File: src/rtl/lsu_dmem_port.sv
// Load/store initiator: turns byte/halfword/word loads and stores into word
// accesses on a single-port data memory, using read-modify-write for SB/SH.
module lsu_dmem_port #(
  parameter int ADDR_W = 10,
  parameter int XLEN   = 32
) (
  input  logic              clk,
  input  logic              rst,
  input  logic              req_valid,
  output logic              req_ready,
  input  logic              req_we,
  input  logic [2:0]        req_funct3,
  input  logic [XLEN-1:0]   req_addr,
  input  logic [XLEN-1:0]   req_wdata,
  output logic              resp_valid,
  output logic [XLEN-1:0]   resp_rdata,
  output logic              resp_err,
  output logic [ADDR_W-1:0] mem_addr,
  output logic              mem_we,
  output logic [XLEN-1:0]   mem_din,
  input  logic [XLEN-1:0]   mem_dout
);

  typedef enum logic [1:0] {IDLE, RD, WR, RESP} state_t;

  state_t            state;
  logic              we_p0;
  logic [2:0]        funct3_p0;
  logic [ADDR_W+1:0] addr_p0;
  logic [XLEN-1:0]   wdata_p0;
  logic [XLEN-1:0]   merge_p1;

  // Address bits above the memory's word range are intentionally dropped.
  logic unused_addr;
  assign unused_addr = ^req_addr[XLEN-1:ADDR_W+2];

  function automatic logic req_bad(input logic we, input logic [2:0] f3,
                                   input logic [1:0] off);
    logic illegal;
    logic misal;
    if (we) illegal = !(f3 == 3'b000 || f3 == 3'b001 || f3 == 3'b010);
    else    illegal = (f3 == 3'b011 || f3 == 3'b110 || f3 == 3'b111);
    misal = (f3[1:0] == 2'b01 && off[0]) || (f3[1:0] == 2'b10 && off != 2'b00);
    return illegal || misal;
  endfunction

  function automatic logic [XLEN-1:0] load_fmt(input logic [2:0] f3,
                                               input logic [1:0] off,
                                               input logic [XLEN-1:0] w);
    logic signed [7:0]  b;
    logic signed [15:0] h;
    logic [XLEN-1:0]    r;
    b = w[{off, 3'b000} +: 8];
    h = off[1] ? w[31:16] : w[15:0];
    case (f3)
      3'b000:  r = XLEN'(b);
      3'b001:  r = XLEN'(h);
      3'b100:  r = {{(XLEN-8){1'b0}}, b};
      3'b101:  r = {{(XLEN-16){1'b0}}, h};
      default: r = w;
    endcase
    return r;
  endfunction

  function automatic logic [XLEN-1:0] store_merge(input logic [2:0] f3,
                                                  input logic [1:0] off,
                                                  input logic [XLEN-1:0] old,
                                                  input logic [XLEN-1:0] wd);
    logic [XLEN-1:0] r;
    r = old;
    case (f3)
      3'b000:  r[{off, 3'b000} +: 8] = wd[7:0];
      3'b001:  if (off[1]) r[31:16] = wd[15:0];
               else        r[15:0]  = wd[15:0];
      default: r = wd;
    endcase
    return r;
  endfunction

  assign req_ready  = (state == IDLE);
  assign resp_valid = (state == RESP);
  // A reset landing in WR must kill that edge's write immediately.
  assign mem_we     = (state == WR) && !rst;
  assign mem_addr   = (state == IDLE) ? '0 : addr_p0[ADDR_W+1:2];
  assign mem_din    = (state == WR) ? store_merge(funct3_p0, addr_p0[1:0], merge_p1, wdata_p0)
                                    : '0;

  always_ff @(posedge clk) begin
    if (rst) begin
      state      <= IDLE;
      we_p0      <= 1'b0;
      funct3_p0  <= '0;
      addr_p0    <= '0;
      wdata_p0   <= '0;
      merge_p1   <= '0;
      resp_rdata <= '0;
      resp_err   <= 1'b0;
    end else begin
      case (state)
        IDLE: if (req_valid) begin
          we_p0      <= req_we;
          funct3_p0  <= req_funct3;
          addr_p0    <= req_addr[ADDR_W+1:0];
          wdata_p0   <= req_wdata;
          resp_rdata <= '0;
          if (req_bad(req_we, req_funct3, req_addr[1:0])) begin
            resp_err <= 1'b1;
            state    <= RESP;
          end else begin
            resp_err <= 1'b0;
            state    <= (req_we && req_funct3 == 3'b010) ? WR : RD;
          end
        end
        // Sub-word stores fetch the old word; loads format it into the response.
        RD: begin
          if (we_p0) begin
            merge_p1 <= mem_dout;
            state    <= WR;
          end else begin
            resp_rdata <= load_fmt(funct3_p0, addr_p0[1:0], mem_dout);
            state      <= RESP;
          end
        end
        WR: state <= RESP;
        default: begin
          resp_rdata <= '0;
          resp_err   <= 1'b0;
          state      <= IDLE;
        end
      endcase
    end
  end

endmodule

File: config.mk
export PLATFORM = asap7
export DESIGN_NAME = lsu_dmem_port
export DESIGN_NICKNAME = d
export VERILOG_FILES = /design/src/rtl/lsu_dmem_port.sv
export SDC_FILE = /design/constraint.sdc
export NUM_CORES = 1
export LEC_CHECK = 0
export BUFFER_PORTS_ARGS = -buffer_cell BUFx4_ASAP7_75t_R
export CORE_MARGIN = 2.5
export CORE_UTILIZATION = 35
export CORNER = BC
export DETAILED_ROUTE_END_ITERATION = 8
export PLACE_DENSITY_LB_ADDON = 0.1
export SLEW_MARGIN = 5
export SYNTH_ARGS = -nofsm -noshare
export SYNTH_HDL_FRONTEND = slang
export SYNTH_SLANG_ARGS = --single-unit
export TNS_END_PERCENT = 30
File: constraint.sdc
# times in ps, capacitances in fF
create_clock -name clk -period 362 [get_ports clk]
set_input_delay 72.4 -clock clk [delete_from_list [all_inputs] [get_ports clk]]
set_output_delay 72.4 -clock clk [all_outputs]
set_load 5 [all_outputs]
==> results.sh, run 1 <==
export IMPL_die_width_um=21.0
export IMPL_synth_compound_area_share_pct=31.3
export IMPL_track_usage_pct=7.42
export IMPL_firstDrtPassIters=4
export IMPL_relSlewSlack_pct=57.3
export IMPL_routed_via_density=7.34
export IMPL_clkPwrFrac_pct=35.3
export IMPL_globalRouteOverflowTotal=0
export IMPL_core_area_um2=249
export IMPL_antenna_left=0
export IMPL_worstPathMaxFanout=12
export IMPL_yosys_area_share_simple_pct=23.5
export IMPL_synthArstFlopShare_pct=0
export IMPL_synth_top_area_share_pct=37.4
export IMPL_rows=58
export IMPL_fin_nets=946
export IMPL_clockRootBuffer="BUFx4"
export IMPL_die_h_um=21.0
export IMPL_cp_slowest_cell="DFFHQNx2"
export IMPL_syn_mean_instance_area_um2=0.127
export IMPL_hold_depth=2
export IMPL_worst_path_buf_inv=2
export IMPL_netlist_area_um2=89.7
export IMPL_synth_xor_area_share_pct=0
export IMPL_gp_congestion=0.564
export IMPL_crit_chain="INVx1, AO21x2, NAND2x2, OA222x2, NOR2x1, BUFx4"
export IMPL_critPathRequiredTime_ps=290
export IMPL_finalCriticalPeriod_ps=352
export IMPL_crit_end="mem_din[23]"
export IMPL_placed_cells=939
export IMPL_worstMarginPinSlew_ps=137
export IMPL_syn_nets=811
export IMPL_start_kind="flop"
export IMPL_maxSlewViolCount=0
export IMPL_switching_share_pct=30.9
export IMPL_synth_adder_area_share_pct=0
export IMPL_yosysTopAreaCell="DFFHQNx1"
export IMPL_seqPwrFrac_pct=34.9
export IMPL_syn_inst=708
export IMPL_hold_viol=0
export IMPL_initial_core_util_pct=36.0
export IMPL_max_freq_mhz=2840
export IMPL_htree_levels=4
export IMPL_yosysSeqAreaShare_pct=37.4
export IMPL_grt_setup_unrepaired="no"
export IMPL_grt_pass1_wl_um=3950
export IMPL_drc=0
export IMPL_hpwlAfterDp_um=2150
export IMPL_worst_setup_path_type="reg2out"
export IMPL_area_delta_synth_final_pct=25.1
export IMPL_max_vdd_ir_drop_mv=4.44
export IMPL_intPower_uw=1200
export IMPL_dpl_worst_slack_ps=50.6
export IMPL_ff2ff_path_depth=6
export IMPL_total_leakage_power_uw=0.0762
export IMPL_ys_flop_type="DFFHQNx1"
export IMPL_clk_latency_ps=62
export IMPL_die_area_um2=441
export IMPL_clkSinkCount=115
export IMPL_fin_skew_ps=3.30
export IMPL_rr_startpoint="funct3_p0[1]"
export IMPL_antennaDiodeCount=0
export IMPL_wl_um=2770
export IMPL_finalCritPeriodShare_pct=97.2
export IMPL_layout_drive_gt1_share_pct=52.7
export IMPL_io_pins=181
export IMPL_clk_path_buf_depth=2
export IMPL_port_buffers=160
export IMPL_synth_seq_cells=115
export IMPL_end_kind="output port"
export IMPL_timing_rr_end="resp_rdata[0]"
export IMPL_cts_setup_buffers=0
export IMPL_cp_num_cells=6
export IMPL_grt_pass1_vias=6527
export IMPL_ys_top_cells_by_area="DFFHQNx1 37%, OA211x2 13%, NAND2x1 10%"
export IMPL_path_delay_family="compound AO/OA/AOI/OAI gates"
export IMPL_synth_comb_area_leader="compound AO/OA/AOI/OAI gates"
export IMPL_max_stage_delay_ps=58
export IMPL_ys_types=31
export IMPL_routedWlPerCell_um=2.85
export IMPL_outcome="finished clean"
export IMPL_critPathArrivalTime_ps=279
export IMPL_drtIter0Drc=212
export IMPL_crit_start="addr_p0[0]"
export IMPL_cap_violations=0
export IMPL_final_critical_path_setup_slack_ps=10.1
export IMPL_fin_tns_setup_ps=0
export IMPL_ff2ff_setup_slack_ps=112
export IMPL_cts_tree="done"
export IMPL_clk_pin_slew_ps=10
export IMPL_final_setup_viol_count=0
export IMPL_hold_buffers=0
export IMPL_hp_class="in2reg"
export IMPL_grt_max_degree=97
export IMPL_numCtsBuffers=17
export IMPL_combinationalPowerShare_pct=29.8
export IMPL_synth_warnings=1
export IMPL_fillCellCount=1255
export IMPL_switchingPower_uw=538
export IMPL_power_density_nw_per_um2=15500
export IMPL_final_cells=972
export IMPL_vias=7136
power groups by stage:
stage	sequential [uW]	combinational [uW]	clock (uW)
after floorplan	605	414	0
final	608	520	615
after global routing	611	542	637
after detailed placement	622	516	0
after CTS	609	519	619
after global placement	622	513	0
final cells by class:
class	instances	area [um2]	area share [%]
Clock buffer	28	5.28	4.70
Inverter	57	2.52	2.25
Timing Repair Buffer	173	17.7	15.8
Clock inverter	4	0.321	0.286
Tap cell	116	3.38	3.01
Multi-Input combinational cell	479	49.4	44.1
Sequential cell	115	33.6	29.9
cell usage after synthesis (3+ instances only):
cell	instances
AO32x1	9
AND2x2	32
NAND2x1	105
NOR2x1	35
OA211x2	97
BUFx2	45
AOI21x1	7
AND3x1	28
AO21x1	21
DFFHQNx1	115
BUFx3	11
INVx1	56
NAND2x2	3
AND4x1	6
OAI22x1	12
OA21x2	71
OA222x2	13
OR2x2	17
OR3x1	11
worst reg2reg max path: cells and delay by family (launching register included):
kind                   cells  stage delay (ps)
and+or+nand+nor            1               24
buffers and inverters      2               97
AOI/OAI and AO/OA          3               81
DFF                        1               39
worst min path at each step:
stage                         startpoint             end  slack [ps]
after global routing                 rst   resp_rdata[7]          24
final                                rst   resp_rdata[7]          27
after detailed placement  resp_rdata[14]  resp_rdata[14]          44
after global placement    resp_rdata[13]  resp_rdata[13]          44
after floorplan                 resp_err        resp_err          53
after CTS                            rst   resp_rdata[7]          25
flip-flops by register name, summed over array words and instances, names as in the netlist:
name and flops:
merge_p1 32, resp_rdata 32, resp_err 1, funct3_p0 3, we_p0 1, addr_p0 12, state 2, wdata_p0 32
logic make-up after synthesis:
| family | Yosys count |
|---|---|
| compound gates | 240 |
| simple gates | 238 |
| flops | 115 |
| buf+inv | 115 |
what timing repair did:
action,CTS,global route
gates cloned,0,1
endpoints found under the setup margin,11,13
resized for setup,3,4
pin swaps,0,1
layer usage:
| metal | track usage, % | routed length (um) |
|---|---|---|
| M3 | 13.9 | 1240 |
| M4 | 5.10 | 379 |
| M5 | 2.78 | 162 |
| M6 | 0 | 0 |
| M7 | 0 | 0 |
| M2 | 14.8 | 979 |
metrics by stage:
| step | power [uW] | util, % | instance area [um2] | hold slack (ps) |
|---|---|---|---|---|
| 2_1_floorplan | 1020 | - | 89.7 | 53.5 |
| 3_3_place_gp | 1140 | 42.6 | 106 | 43.8 |
| 3_5_place_dp | 1140 | 42.6 | 106 | 44.0 |
| 4_1_cts | 1750 | 44.9 | 112 | 24.7 |
| 5_1_grt | 1790 | 45.0 | 112 | 24.4 |
| 6_report | 1740 | 45.0 | 112 | 26.5 |
layout by cell type (no fill, tap or decap), types with 2 or more instances in the layout:
| cell type | Yosys | layout |
|---|---|---|
| BUFx4f | 0 | 7 |
| INVx2 | 1 | 2 |
| AO21x1 | 21 | 20 |
| OA222x2 | 13 | 13 |
| BUFx6f | 2 | 4 |
| AO32x1 | 9 | 9 |
| OA211x2 | 97 | 97 |
| INVx3 | 0 | 3 |
| AND4x1 | 6 | 6 |
| AOI211x1 | 2 | 2 |
| NAND2x2 | 3 | 5 |
| DFFHQNx1 | 115 | 113 |
| DFFHQNx2 | 0 | 2 |
| OA21x2 | 71 | 71 |
| AND2x2 | 32 | 31 |
| INVx1 | 56 | 55 |
| AO21x2 | 1 | 2 |
| OR2x2 | 17 | 17 |
| BUFx10 | 0 | 16 |
| NAND2x1 | 105 | 104 |
| OAI22x1 | 12 | 12 |
| BUFx4 | 0 | 161 |
| NOR2x1 | 35 | 35 |
| AND3x1 | 28 | 28 |
| OR3x1 | 11 | 10 |
| BUFx3 | 11 | 8 |
| BUFx12 | 0 | 3 |
| AOI21x1 | 7 | 7 |
Note: power is estimated with default switching activity, not from simulation.
==> run 2, diff against run 1 <==
--- a/config.mk
+++ b/config.mk
@@ -10,7 +10,6 @@
 export CORE_UTILIZATION = 35
 export CORNER = BC
 export DETAILED_ROUTE_END_ITERATION = 8
-export PLACE_DENSITY_LB_ADDON = 0.1
 export SLEW_MARGIN = 5
 export SYNTH_ARGS = -nofsm -noshare
 export SYNTH_HDL_FRONTEND = slang
==> constraint.sdc (replaced) <==
# times in ps, capacitances in fF
create_clock -name clk -period 362 [get_ports clk]
set_input_delay 18.1 -clock clk [delete_from_list [all_inputs] [get_ports clk]]
set_output_delay 18.1 -clock clk [all_outputs]
set_load 5 [all_outputs]
==> run 2 against run 1 <==
Compared with the run above: die area stayed put; non-clock buffer count is 166 higher; total power is 12% higher; sequential share of layout area is 3.2 points lower; via count is 9.6% higher; largest cell class unchanged.
==> results.sh, run 2 (same netlist as run 1, synthesis figures left out) <==
export IMPL_final_critical_path_setup_slack_ps=38.0
export IMPL_port_buffers=160
export IMPL_cts_tree="done"
export IMPL_crit_chain="INVx1, AO21x1, NAND2x2, NAND2x1, OA211x2, BUFx4"
export IMPL_clk_latency_ps=62
export IMPL_clkSinkCount=115
export IMPL_rows=58
export IMPL_maxSlewViolCount=0
export IMPL_m2Wirelength_um=1120
export IMPL_grt_pass1_wl_um=4210
export IMPL_path_delay_family="compound AO/OA/AOI/OAI gates"
export IMPL_wl_m3_um=1330
export IMPL_total_leakage_power_uw=0.0847
export IMPL_crit_end="mem_din[5]"
export IMPL_power_density_nw_per_um2=15600
export IMPL_finalCriticalPeriod_ps=324
export IMPL_antenna_left=0
export IMPL_largestRegisters="merge_p1: 32 flops, resp_rdata: 32 flops, wdata_p0: 32 flops"
export IMPL_antennaDiodeCount=0
export IMPL_clockRootBuffer="BUFx4"
export IMPL_critPathArrivalTime_ps=306
export IMPL_critPathRequiredTime_ps=344
export IMPL_worst_path_buf_inv=2
export IMPL_end_kind="output port"
export IMPL_die_area_um2=441
export IMPL_final_common_cell="BUFx2"
export IMPL_grt_max_degree=90
export IMPL_globalRouteOverflowTotal=0
export IMPL_max_freq_mhz=3090
export IMPL_wl_m4_um=278
export IMPL_start_kind="flop"
export IMPL_fillCellCount=1312
export IMPL_wl_um=2850
export IMPL_timing_rr_end="wdata_p0[21]"
export IMPL_ff2ff_path_depth=5
export IMPL_worst_setup_path_type="reg2out"
export IMPL_final_cell_mix="168 x BUFx2, 161 x BUFx4, 115 x DFFHQNx1"
export IMPL_htree_levels=4
export IMPL_rr_startpoint="state[0]"
export IMPL_fin_tns_setup_ps=0
export IMPL_worstMarginPinSlew_ps=227
export IMPL_numCtsBuffers=17
export IMPL_final_setup_viol_count=0
export IMPL_placed_cells=938
export IMPL_cp_num_cells=6
export IMPL_gp_congestion=0.563
export IMPL_initial_core_util_pct=36.0
export IMPL_finalCritPeriodShare_pct=89.5
export IMPL_routed_via_density=6.88
export IMPL_routedWlPerCell_um=2.50
export IMPL_layout_drive_gt1_share_pct=59.9
export IMPL_worstPathMaxFanout=15
export IMPL_firstDrtPassIters=4
export IMPL_cp_slowest_cell="DFFHQNx1"
export IMPL_drc=0
export IMPL_fin_nets=1111
export IMPL_track_usage_pct=7.64
export IMPL_grt_setup_unrepaired="no"
export IMPL_core_area_um2=249
export IMPL_hp_class="in2reg"
export IMPL_relSlewSlack_pct=29.2
export IMPL_die_width_um=21.0
export IMPL_io_pins=181
export IMPL_area_delta_synth_final_pct=40.0
export IMPL_dpl_worst_slack_ps=107
export IMPL_max_stage_delay_ps=65
export IMPL_final_cells=1137
export IMPL_ff2ff_setup_slack_ps=83
export IMPL_drtIter0Drc=207
export IMPL_cap_violations=0
export IMPL_hold_depth=4
export IMPL_cts_resized=0
export IMPL_outcome="finished clean"
export IMPL_hold_viol=0
export IMPL_grt_pass1_vias=7326
export IMPL_max_vdd_ir_drop_mv=4.79
export IMPL_clk_pin_slew_ps=11
export IMPL_hpwlAfterDp_um=2060
export IMPL_fin_total_pwr_uw=1960
export IMPL_vias=7818
export IMPL_clk_path_buf_depth=2
export IMPL_fin_skew_ps=3.44
export IMPL_die_h_um=21.0
export IMPL_crit_start="addr_p0[0]"
export IMPL_whs_ps=4.93
## run 2: metal layers
metal	part of all wire, %	GRT usage [%]	vias to the layer above
M7	0	0	-
M1	-	-	3090
M6	0	0	0
M3	47	14.8	391
M4	9.8	3.33	85
M5	4.2	2.35	0
M2	39	16.9	4252
## run 2: report_power, final
part | switching, uW | total [uW] | internal (uW)
logic | 284 | 561 | 277
clock network | 229 | 788 | 558
registers | 48.9 | 607 | 558
## run 2: what timing repair did
| item | CTS | global route |
|---|---|---|
| endpoints found under the setup margin | 0 | 0 |
| hold buffers | 167 | 0 |
| setup buffers | 0 | 0 |
| endpoints found under the hold margin | 91 | 0 |
## run 2: area by class of cell
| cell class | count | area, um2 | area share [%] |
|---|---|---|---|
| Clock buffer | 29 | 7.00 | 5.57 |
| Sequential cell | 115 | 33.5 | 26.7 |
| Multi-Input combinational cell | 478 | 49.2 | 39.1 |
| Tap cell | 116 | 3.38 | 2.69 |
| Inverter | 57 | 2.52 | 2.01 |
| Timing Repair Buffer | 339 | 29.7 | 23.7 |
| Clock inverter | 3 | 0.292 | 0.232 |
## run 2: how the worst min path moves through the flow
| stage | endpoint | startpoint | slack [ps] |
|---|---|---|---|
| detailed placement | resp_rdata[7] | rst | 35 |
| CTS | addr_p0[10] | req_addr[10] | 3 |
| finish | addr_p0[8] | req_addr[8] | 5 |
| global placement | resp_rdata[7] | rst | 35 |
| floorplan | resp_rdata[7] | rst | 13 |
| global route | addr_p0[3] | req_addr[3] | 2 |
## run 2: worst register-to-register path: stages, from the launching register on
cell	delay (ps)
DFFHQNx1	58
AND2x2	47
NAND2x2	16
BUFx6f	25
NAND2x1	98
OA211x2	24
## run 2: per-stage QoR
| stage | util [%] | area, um2 |
|---|---|---|
| finish | 50.4 | 126 |
| global route | 50.4 | 126 |
| CTS | 50.4 | 126 |
| detailed placement | 42.6 | 106 |
| global placement | 42.6 | 106 |
| floorplan | - | 89.7 |
==> run 3, diff against run 2 <==
--- a/config.mk
+++ b/config.mk
@@ -7,9 +7,10 @@
 export LEC_CHECK = 0
 export BUFFER_PORTS_ARGS = -buffer_cell BUFx4_ASAP7_75t_R
 export CORE_MARGIN = 2.5
-export CORE_UTILIZATION = 35
+export CORE_UTILIZATION = 44
 export CORNER = BC
 export DETAILED_ROUTE_END_ITERATION = 8
+export PLACE_DENSITY = 0.69
 export SLEW_MARGIN = 5
 export SYNTH_ARGS = -nofsm -noshare
 export SYNTH_HDL_FRONTEND = slang
==> run 3 against run 2 <==
Compared with the run above: non-clock buffer count shrank 4; routed wire length shrank 5.0%; critical path depth is the same; clock skew grew 0.53 ps; cell area shrank 1.9%; largest cell class unchanged; die area shrank 16%; critical endpoint is now mem_din[23]; via count grew 1.6%.
==> results.sh, run 3 (same netlist as run 1, synthesis figures left out) <==
export IMPL_combinationalPowerShare_pct=31.6
export IMPL_grt_pass1_wl_um=4070
export IMPL_cap_violations=0
export IMPL_antenna_left=0
export IMPL_largestRegisters="merge_p1: 32 flops, resp_rdata: 32 flops, wdata_p0: 32 flops"
export IMPL_placed_area_um2=106
export IMPL_port_buffers=160
export IMPL_grt_pass1_vias=7455
export IMPL_vias=7944
export IMPL_worstMarginPinSlew_ps=180
export IMPL_start_kind="flop"
export IMPL_clkPwrFrac_pct=33.9
export IMPL_gp_congestion=0.594
export IMPL_placed_cells=922
export IMPL_clk_pin_slew_ps=11
export IMPL_drtIter0Drc=195
export IMPL_critPathArrivalTime_ps=323
export IMPL_fin_nets=1107
export IMPL_seqPwrFrac_pct=34.5
export IMPL_routed_via_density=7.09
export IMPL_die_area_um2=372
export IMPL_max_vdd_ir_drop_mv=4.59
export IMPL_end_kind="output port"
export IMPL_ff2ff_path_depth=5
export IMPL_wl_m4_um=322
export IMPL_finalCritPeriodShare_pct=94.1
export IMPL_hpwlAfterDp_um=1970
export IMPL_worst_setup_path_type="reg2out"
export IMPL_antennaDiodeCount=0
export IMPL_final_setup_viol_count=0
export IMPL_layout_drive_gt1_share_pct=59.8
export IMPL_globalRouteOverflowTotal=0
export IMPL_htree_levels=4
export IMPL_fin_tns_setup_ps=0
export IMPL_clk_latency_ps=62
export IMPL_initial_core_util_pct=45.0
export IMPL_area_delta_synth_final_pct=37.4
export IMPL_power_density_nw_per_um2=14300
export IMPL_grt_max_degree=91
export IMPL_fin_skew_ps=3.97
export IMPL_m2Wirelength_um=941
export IMPL_die_h_um=19.3
export IMPL_worstPathMaxFanout=22
export IMPL_grt_setup_unrepaired="no"
export IMPL_routedWlPerCell_um=2.41
export IMPL_cts_setup_buffers=0
export IMPL_hp_class="in2reg"
export IMPL_firstDrtPassIters=4
export IMPL_maxSlewViolCount=0
export IMPL_final_cells=1121
export IMPL_switchingPower_uw=542
export IMPL_drc=0
export IMPL_io_pins=181
export IMPL_max_freq_mhz=2930
export IMPL_finalCriticalPeriod_ps=341
export IMPL_die_width_um=19.3
export IMPL_fin_total_pwr_uw=1760
export IMPL_relSlewSlack_pct=43.9
export IMPL_core_area_um2=199
export IMPL_clockRootBuffer="BUFx4"
export IMPL_switching_share_pct=30.7
export IMPL_critPathRequiredTime_ps=344
export IMPL_rows=52
export IMPL_design_area_um2=123
export IMPL_outcome="finished clean"
export IMPL_clk_path_buf_depth=2
export IMPL_total_leakage_power_uw=0.0827
export IMPL_intPower_uw=1220
export IMPL_cts_tree="done"
export IMPL_hold_depth=4
export IMPL_clkSinkCount=115
export IMPL_wl_m3_um=1320
export IMPL_track_usage_pct=8.64
export IMPL_final_common_cell="BUFx2"
export IMPL_wl_um=2700
export IMPL_final_cell_mix="169 x BUFx2, 161 x BUFx4, 115 x DFFHQNx1"
export IMPL_numCtsBuffers=17
export IMPL_hold_viol=0
## run 3: cell types whose count changed in the layout (fill, tap and decap cells not counted), sizes merged
cell,before,now
BUF,368,362
INV,60,62
## run 3: repair_timing
action,4_1_cts,5_1_grt
hold endpoints to repair,91,0
hold buffers,167,0
gates resized for setup,0,0
## run 3: path summary, 6_finish.rpt
| check | startpoint | end | slack (ps) |
|---|---|---|---|
| max reg2reg | state[0] | wdata_p0[21] | 59 |
| min | req_addr[11] | addr_p0[11] | 5 |
| max | funct3_p0[2] | mem_din[23] | 21 |
| min reg2reg | resp_rdata[10] | resp_rdata[10] | 45 |
## run 3: power by group through the flow
stage / combinational (uW) / sequential (uW) / clock, uW
floorplan: 414 / 605 / 0
global placement: 507 / 620 / 0
detailed placement: 511 / 621 / 0
CTS: 552 / 607 / 600
global route: 581 / 610 / 616
finish: 558 / 607 / 598
## run 3: cell type report
| type | count | area, um2 |
|---|---|---|
| clock buffer | 27 | 5.03 |
| tap | 104 | 3.03 |
| timing repair buffer | 335 | 29.6 |
| fill | 996 | 76.1 |
| sequential | 115 | 33.5 |
| multi-input combinational | 478 | 49.2 |
| inverter | 57 | 2.52 |
| clock inverter | 5 | 0.394 |
## run 3: stage by stage
| stage | utilization (%) | hold slack, ps | setup slack, ps |
|---|---|---|---|
| 2_1_floorplan | - | 13.4 | 160 |
| 3_3_place_gp | 53.0 | 34.8 | 91.7 |
| 3_5_place_dp | 53.0 | 34.9 | 90.3 |
| 4_1_cts | 61.8 | 3.73 | 23.4 |
| 5_1_grt | 61.8 | 3.08 | 11.9 |
| 6_report | 61.8 | 5.46 | 21.3 |
## run 3: worst max-delay path: stages (launching register included)
cell,delay [ps]
DFFHQNx1,49
AND2x2,50
NAND2x1,58
AND2x2,32
OA222x2,29
NOR2x1,7
BUFx4,27
## run 3: layer usage
metal	track usage (%)	up-vias
M7	0	-
M6	0	2
M5	2.62	8
M4	4.18	112
M3	17.8	551
M2	17.4	4189
M1	-	3082
